--- src/rtl/timer_pkg.sv ---
// Shared definitions for the BCD countdown timer: FSM encoding, digit width
// and the digit limits used by clamping and the borrow chain.
package timer_pkg;

  localparam int DIGIT_W = 4;

  localparam logic [DIGIT_W-1:0] UNITS_MAX_C = 4'd9;
  localparam logic [DIGIT_W-1:0] TENS_MAX_C  = 4'd5;

  typedef enum logic [1:0] {
    ST_IDLE  = 2'd0,
    ST_RUN   = 2'd1,
    ST_PAUSE = 2'd2,
    ST_DONE  = 2'd3
  } state_t;

  // Out-of-range preset digits saturate to the digit maximum.
  function automatic logic [DIGIT_W-1:0] clamp_digit(input logic [DIGIT_W-1:0] d,
                                                     input logic [DIGIT_W-1:0] max);
    return (d > max) ? max : d;
  endfunction

endpackage

--- src/rtl/bcd_down_digit.sv ---
// Single BCD down-counting digit: loads a value, decrements on dec_en and
// wraps 0 -> MAX. The caller forms the borrow as dec_en & is_zero.
import timer_pkg::*;

module bcd_down_digit #(
  parameter logic [DIGIT_W-1:0] MAX = UNITS_MAX_C
) (
  input  logic               clk,
  input  logic               reset,
  input  logic               load,
  input  logic [DIGIT_W-1:0] load_val,
  input  logic               dec_en,
  output logic [DIGIT_W-1:0] digit,
  output logic               is_zero
);

  assign is_zero = (digit == '0);

  always_ff @(posedge clk or posedge reset) begin
    if (reset) begin
      digit <= '0;
    end else if (load) begin
      digit <= load_val;
    end else if (dec_en) begin
      digit <= is_zero ? MAX : digit - 4'd1;
    end
  end

endmodule

--- src/rtl/countdown_timer.sv ---
// MM:SS BCD countdown timer with IDLE/RUN/PAUSE/DONE control, expiry pulse
// and a latched alarm level for the alarm/display path.
import timer_pkg::*;

module countdown_timer #(
  parameter int SEC_TENS_MAX = 5,
  parameter int MIN_TENS_MAX = 5,
  parameter int UNITS_MAX    = 9
) (
  input  logic               clk,
  input  logic               reset,
  input  logic               tick,
  input  logic               load,
  input  logic [DIGIT_W-1:0] preset_min_t,
  input  logic [DIGIT_W-1:0] preset_min_u,
  input  logic [DIGIT_W-1:0] preset_sec_t,
  input  logic [DIGIT_W-1:0] preset_sec_u,
  input  logic               start,
  input  logic               pause,
  input  logic               ack,
  output logic [DIGIT_W-1:0] min_t,
  output logic [DIGIT_W-1:0] min_u,
  output logic [DIGIT_W-1:0] sec_t,
  output logic [DIGIT_W-1:0] sec_u,
  output logic               running,
  output logic               done,
  output logic               alarm
);

  localparam logic [DIGIT_W-1:0] ST_MAXV = SEC_TENS_MAX[DIGIT_W-1:0];
  localparam logic [DIGIT_W-1:0] MT_MAXV = MIN_TENS_MAX[DIGIT_W-1:0];
  localparam logic [DIGIT_W-1:0] U_MAXV  = UNITS_MAX[DIGIT_W-1:0];

  state_t state_q, state_n;
  logic   done_n;
  logic   mt_z, mu_z, st_z, su_z;
  logic   val_zero, val_one;
  logic   dec_su, dec_st, dec_mu, dec_mt;

  assign val_zero = mt_z & mu_z & st_z & su_z;
  assign val_one  = mt_z & mu_z & st_z & (sec_u == 4'd1);

  // Load and pause both outrank a tick in the same cycle.
  assign dec_su = (state_q == ST_RUN) & tick & ~load & ~pause;
  assign dec_st = dec_su & su_z;
  assign dec_mu = dec_st & st_z;
  assign dec_mt = dec_mu & mu_z;

  bcd_down_digit #(.MAX(MT_MAXV)) u_min_t (
    .clk(clk), .reset(reset), .load(load),
    .load_val(clamp_digit(preset_min_t, MT_MAXV)),
    .dec_en(dec_mt), .digit(min_t), .is_zero(mt_z)
  );

  bcd_down_digit #(.MAX(U_MAXV)) u_min_u (
    .clk(clk), .reset(reset), .load(load),
    .load_val(clamp_digit(preset_min_u, U_MAXV)),
    .dec_en(dec_mu), .digit(min_u), .is_zero(mu_z)
  );

  bcd_down_digit #(.MAX(ST_MAXV)) u_sec_t (
    .clk(clk), .reset(reset), .load(load),
    .load_val(clamp_digit(preset_sec_t, ST_MAXV)),
    .dec_en(dec_st), .digit(sec_t), .is_zero(st_z)
  );

  bcd_down_digit #(.MAX(U_MAXV)) u_sec_u (
    .clk(clk), .reset(reset), .load(load),
    .load_val(clamp_digit(preset_sec_u, U_MAXV)),
    .dec_en(dec_su), .digit(sec_u), .is_zero(su_z)
  );

  always_comb begin
    state_n = state_q;
    done_n  = 1'b0;
    if (load) begin
      state_n = ST_IDLE;
    end else begin
      case (state_q)
        ST_IDLE, ST_PAUSE: if (start && !val_zero) state_n = ST_RUN;
        ST_RUN: begin
          if (pause) begin
            state_n = ST_PAUSE;
          end else if (tick && val_one) begin
            // Digits reach 00:00 on this same edge, so no wrap is possible.
            state_n = ST_DONE;
            done_n  = 1'b1;
          end
        end
        ST_DONE: if (ack) state_n = ST_IDLE;
        default: state_n = ST_IDLE;
      endcase
    end
  end

  always_ff @(posedge clk or posedge reset) begin
    if (reset) begin
      state_q <= ST_IDLE;
      running <= 1'b0;
      done    <= 1'b0;
      alarm   <= 1'b0;
    end else begin
      state_q <= state_n;
      running <= (state_n == ST_RUN);
      done    <= done_n;
      alarm   <= (state_n == ST_DONE);
    end
  end

endmodule
--- config.mk ---
export PLATFORM = ihp-sg13g2
export DESIGN_NAME = countdown_timer
export DESIGN_NICKNAME = d
export VERILOG_FILES = /design/src/rtl/timer_pkg.sv /design/src/rtl/bcd_down_digit.sv /design/src/rtl/countdown_timer.sv
export SDC_FILE = /design/constraint.sdc
export NUM_CORES = 1
export LEC_CHECK = 0
export ABC_AREA = 0
export BUFFER_PORTS_ARGS = -buffer_cell sg13g2_buf_2
export CAP_MARGIN = 20
export CORE_MARGIN = 20
export CORE_UTILIZATION = 28
export CTS_CLUSTER_DIAMETER = 40
export DETAILED_ROUTE_END_ITERATION = 10
export GPL_TIMING_DRIVEN = 0
export MAX_ROUTING_LAYER = Metal4
export SYNTH_ARGS = -nofsm -noshare
export SYNTH_HDL_FRONTEND = slang
export SYNTH_SLANG_ARGS = --single-unit
--- constraint.sdc ---
create_clock -name clk -period 1.6 [get_ports clk]
set_clock_uncertainty 0.2 [all_clocks]
set_input_delay 0.32 -clock clk [delete_from_list [all_inputs] [get_ports clk]]
set_output_delay 0.32 -clock clk [all_outputs]
set_load 0.02 [all_outputs]
==> impl_metrics.yaml, run 1 <==
hold_path:
  holdPathStages: 3
  hp-class: "primary input to register"
  hp-start: "preset_sec_u[1]"
  min_to: "u_sec_u.digit[1]"
drt:
  routedWlPerCell_um: 24.55
  vias: 1140
  finalWirelength_mm: 4.811
  metal3_length_mm: 2.185
  viasPerCell: 5.816
  dr.pass1.iters: 4
  drt_iter0_drc: 65
  wl_metal4_um: 111
  wl_metal2_mm: 2.514
  drcViolationCount: 0
  postRouteAntennaNets: 0
global_route:
  grt_overflow: 0
  first_global_vias: 1197
  grt_max_degree: 9
  antenna_found_initial: 0
  track_usage_pct: 5.875
  grt_pass1_wl_mm: 7.387
final_layout:
  area_growth_pct: 26.03
  fin_nets: 218
  fillers: 498
  multi_input_area_sq_um: 1071
  drive_gt1_share_pct: 26.02
  diodes: 0
  regArea_sq_um: 1029
clock_network:
  cts_made_buffers: 5
  holdBufCountCts: 0
  clk_latency_ns: 0.19
  root_buffer: "buf_4"
  cts_tree: "done"
  h-tree-depth: 2
  cts_sinks: 21
  clock_path_buffers: 2
  path_clk_slew_ns: 0.04
timing:
  rsz0062_at_grt: "no"
  worstMarginPinSlew_ns: 0.2440
  finalHoldViolCount: 0
  holdWs_ns: 0.1075
  slew_viol_final: 0
  max_slew_margin_pct: 90.27
  max_freq_mhz: 726.0
  drv_fanout: 0
  worst_slack_ns: 0.2227
  fin_tns_setup_ns: 0
  min_period_ns: 1.377
  finalCritPeriodShare_pct: 86.08
  finalSetupViolCount: 0
logic_synthesis:
  syn_inst: 136
  synth.area.top_cells: "dfrbpq_1 48%, o21ai_1 6.3%, nand3b_1 4.1%, nor4_1 4.0%, a21oi_1 3.8%"
  syn_nets: 159
  synthTopCellsByCount: "21 x dfrbpq_1, 15 x o21ai_1, 11 x nor2_1"
  yosysWarnings: 1
  yosysMostFrequentCell: "dfrbpq_1"
  synth_seq_area_share_pct: 47.77
  synth_seq_cells: 21
  ys.flop_type: "dfrbpq_1"
  synth_area_leader_cell: "dfrbpq_1"
  netlist_area_sq_um: 2154
  avgSynthCellArea_sq_um: 15.84
  synth_top_area_share_pct: 47.77
  ys_types: 23
run:
  maxCapViolCount: 0
placed_design:
  pre_cts_ws_ns: -0.1171
  place_congestion: 0.6555
  dpl.hpwl_mm: 3.889
  portBuffers: 41
critical_path:
  rr_endpoint: "u_min_u.digit[1]"
  worstPathRequired_ns: 1.47
  crit-reg2reg-launch: "state_q[0]"
  crit_chain: "nand3b_1 > buf_4 > nor4_2 > nand2_1 > nor4_1 > nand3b_1"
  crit_family: "simple AND/OR/NAND/NOR gates"
  crit_path_start: "state_q[0]"
  crit_fanout: 5
  end_kind: "register"
  cp-start-kind: "register"
  ff2ff_setup_slack_ns: 0.22
  reg2regPathDepth: 6
  worstPathArrival_ns: 1.25
  critical_path.most_common_cell: "nand3b_1"
  crit_slowest_cell: "nor4_2"
  worst-path-buf-inv: 1
  cp_slowest_stage_delay_ns: 0.24
  path_class: "register to register"
floorplanning:
  top_level_ports: 42
  rows: 22
  die_h_um: 127.7
  die_x_um: 127.7
  initial_core_util_pct: 29.65
  core_sq_um: 7265
  design.die.area_sq_um: 16310
  tapCellCount: 0
run_status:
  outcome: "finished, final reports clean"
power:
  powerDensity_nw_per_um2: 427.7
  power.leakage_nw: 290.6
  ir_drop_mv: 2.597
==> layout make-up <==
| type | instances | share of cell area (%) |
|---|---|---|
| multi-input combinational | 104 | 39.44 |
| sequential | 21 | 37.90 |
| inverter | 8 | 1.604 |
| clock buffer | 5 | 2.674 |
| clock inverter | 3 | 0.6016 |
| timing repair buffer | 52 | 16.98 |
| buffer | 3 | 0.8021 |
==> registers in the layout (all words and copies together), names as in the netlist <==
signal         flops
alarm              1
u_sec_u.digit      4
u_min_u.digit      4
running            1
u_min_t.digit      4
u_sec_t.digit      4
done               1
state_q            2
==> kinds of logic (layout without fill, tap and decap cells) <==
| family | Yosys count | in the layout | share of synthesized area (%) |
|---|---|---|---|
| mux | 2 | 2 | 1.685 |
| buf+inv | 11 | 71 | 3.033 |
| simple gates | 66 | 66 | 29.66 |
| flops | 21 | 21 | 47.77 |
| compound gates | 28 | 28 | 12.47 |
| xor+xnor | 8 | 8 | 5.392 |
==> report_power, final <==
group          switching [mW]  internal, mW
Clock                   0.113         0.121
Combinational          0.0879        0.0722
Sequential             0.0264         0.741
Total                   0.227         0.934
==> per-layer routing <==
metal   track usage [%]  up-vias  part of all wire (%)
Metal5                -        -                     0
Metal4                0        0                   2.3
Metal3            6.775       26                    45
Metal2            10.56      498                    52
Metal1                -      616                     -
==> layout by cell type, fill, tap and decap left out <==
master    netlist  layout
nand2_1         9       9
nor2_1         11      11
buf_1           3      12
inv_1           8      11
a21oi_1         9       9
nand3_1         2       2
nand4_1         2       2
nand2b_1        3       3
o21ai_1        15      15
mux2_1          2       2
and3_1          2       2
a22oi_1         2       2
nor4_2          2       3
buf_4           0       6
xor2_1          4       4
nor4_1          8       7
nor2b_1         8       8
nand3b_1        7       7
nor3_1          4       4
a221oi_1        2       2
and2_1          5       5
buf_2           0      42
xnor2_1         4       4
or2_1           3       3
dfrbpq_1       21      21
==> worst max path at each step <==
| stage | endpoint | slack, ns | cells past startpoint |
|---|---|---|---|
| after floorplan | u_min_u.digit[3] | 0.12 | 5 |
| after global placement | u_min_t.digit[2] | -0.11 | 6 |
| after detailed placement | u_min_t.digit[2] | -0.12 | 6 |
| after CTS | u_min_t.digit[2] | 0.01 | 5 |
| after global routing | state_q[1] | 0.04 | 5 |
| final | u_min_u.digit[1] | 0.22 | 6 |
==> timing repair <==
action	in CTS	in global routing
setup buffers	0	5
setup endpoints to repair	2	9
pin swaps	1	2
gates resized for setup	0	1
==> per-stage QoR <==
stage / std cells / util [%] / power [mW] / area [sq um]
after floorplan: 136 / - / 0.8587 / 2154
after global placement: 177 / 34.77 / 0.9275 / 2526
after detailed placement: 183 / 35.36 / 0.9338 / 2569
after CTS: 191 / 36.59 / 1.169 / 2658
after global routing: 196 / 37.36 / 1.215 / 2714
final: 196 / 37.36 / 1.161 / 2714
==> tightest hold or removal path, stage by stage <==
cell	delay [ns]
buf_2	0.06
nand3b_1	0.04
o21ai_1	0.04
Note: power is estimated with default switching activity, not from simulation.
==> run 2, diff against run 1 <==
- ABC_AREA: 0 -> unset
- CORE_ASPECT_RATIO: unset -> 1.1
==> run 2 against run 1 <==
Worst setup slack got worse by 0.029 ns. Power rose by 0.21%. First-iteration DRC count rose by 15%. Hold slack got worse by 0.0037 ns. Highest routed layer unchanged. Fmax fell by 2.1%. Largest cell class unchanged. Die area barely moved. Critical path type unchanged. Clock power rose by 2%. Register-to-register slack got worse by 0.03 ns. Combinational power barely moved. Utilization rose by 0.11 points. Critical endpoint unchanged.
==> impl_metrics.yaml, run 2 (synthesized netlist as in run 1, its figures left out) <==
clock_network:
  h-tree-depth: 2
  holdBufCountCts: 0
  clock_path_buffers: 2
  cts_made_buffers: 5
  clk_latency_ns: 0.19
  root_buffer: "buf_4"
  cts_sinks: 21
  cts_tree: "done"
  path_clk_slew_ns: 0.04
critical_path:
  worstPathArrival_ns: 1.28
  cp_slowest_stage_delay_ns: 0.27
  crit_fanout: 5
  crit_family: "simple AND/OR/NAND/NOR gates"
  crit_path_start: "state_q[0]"
  crit-reg2reg-launch: "state_q[0]"
  worst-path-buf-inv: 1
  path_class: "register to register"
  crit_chain: "nand3b_1 > buf_4 > nor4_2 > nand2_1 > nor4_1 > nand3b_1"
  worstPathRequired_ns: 1.47
  critical_path.most_common_cell: "nand3b_1"
  crit_slowest_cell: "nor4_2"
  end_kind: "register"
  cp-start-kind: "register"
placed_design:
  place_congestion: 0.6728
  portBuffers: 41
  dpl.hpwl_mm: 3.895
drt:
  dr.pass1.iters: 4
  drcViolationCount: 0
  viasPerCell: 5.744
  wl_metal4_um: 135
  finalWirelength_mm: 4.744
  wl_metal2_mm: 2.435
  metal3_length_mm: 2.172
  drt_iter0_drc: 75
  vias: 1120
  postRouteAntennaNets: 0
  routedWlPerCell_um: 24.33
timing:
  worstMarginPinSlew_ns: 0.2745
  holdWs_ns: 0.1038
  finalCritPeriodShare_pct: 87.91
  max_freq_mhz: 711.0
  max_slew_margin_pct: 89.05
  finalHoldViolCount: 0
  slew_viol_final: 0
  rsz0062_at_grt: "no"
  finalSetupViolCount: 0
  drv_fanout: 0
  min_period_ns: 1.407
floorplanning:
  die_h_um: 132.0
  core_sq_um: 7220
  design.die.area_sq_um: 16320
  die_x_um: 123.6
  tapCellCount: 0
  initial_core_util_pct: 29.83
  top_level_ports: 42
  rows: 23
power:
  seqPwrFrac_pct: 65.9
  ir_drop_mv: 3.804
  power_frac_comb_pct: 13.6
  powerDensity_nw_per_um2: 430.0
  power.leakage_nw: 290.3
  power_switching_share_pct: 19.70
  clock_power_share_pct: 20.5
  p_sw_mw: 0.2292
  internal-power_mw: 0.9337
global_route:
  grt_max_degree: 9
  first_global_vias: 1127
  track_usage_pct: 5.718
  antenna_found_initial: 0
  grt_pass1_wl_mm: 7.322
  grt_overflow: 0
final_layout:
  drive_gt1_share_pct: 25.64
  post-route-util_pct: 37.47
  diodes: 0
  final_common_cell: "buf_2"
  most-common-layout-cells: "41 x buf_2, 21 x dfrbpq_1, 15 x o21ai_1"
  fin_nets: 217
  area_growth_pct: 25.61
hold_path:
  hp-start: "u_sec_t.digit[3]"
  hp-class: "register to register"
run_status:
  outcome: "finished, final reports clean"
run:
  maxCapViolCount: 0
==> run 2: cell count changes in the layout (fill, tap and decap cells not counted) <==
cell	change
buf_2	-1
==> run 2: area by class of cell <==
| class | instances | area, sq um |
|---|---|---|
| timing repair buffer | 51 | 451.8 |
| clock buffer | 5 | 72.58 |
| inverter | 8 | 43.55 |
| buffer | 3 | 21.77 |
| clock inverter | 3 | 16.33 |
| multi-input combinational | 104 | 1071 |
| fill | 490 | 4514 |
| sequential | 21 | 1029 |
==> run 2: routing by layer <==
layer   vias to the layer above  GRT usage [%]  share of wire, %
Metal1                      616              -                 -
Metal2                      481          9.404                51
Metal3                       23          6.949                46
Metal4                        0         0.3762               2.8
Metal5                        -              -                 0
==> run 2: path summary, 6_finish.rpt <==
check,endpoint,slack (ns),cells after the start
min,u_sec_t.digit[3],0.10,1
min in group asynchronous,u_min_u.digit[2],0.33,3
max,u_min_u.digit[1],0.19,6
max in group asynchronous,u_min_t.digit[2],0.57,4
max reg2reg,u_min_u.digit[1],0.19,6
min reg2reg,u_sec_t.digit[3],0.10,1
==> run 2: repair_timing <==
item	CTS	global route
gates cloned	0	0
setup buffers	0	4
setup endpoints to repair	2	12
gates resized for setup	0	1
pin swaps	1	2
==> run 2: per-stage QoR <==
stage	instances	setup WS, ns	setup TNS [ns]	instance area, sq um	power [mW]
2_1_floorplan	136	0.1183	0	2154	0.8587
3_3_place_gp	177	-0.1013	-0.2960	2526	0.9277
3_5_place_dp	183	-0.1335	-0.4612	2569	0.9325
4_1_cts	191	0.03062	0	2658	1.169
5_1_grt	195	0.02678	0	2705	1.214
6_report	195	0.1934	0	2705	1.163
==> run 2: power groups by stage <==
stage	sequential, mW	clock [mW]	combinational, mW
3_5_place_dp	0.774	0	0.159
5_1_grt	0.771	0.267	0.176
3_3_place_gp	0.773	0	0.154
4_1_cts	0.766	0.244	0.159
2_1_floorplan	0.787	0	0.0712
6_report	0.767	0.238	0.159
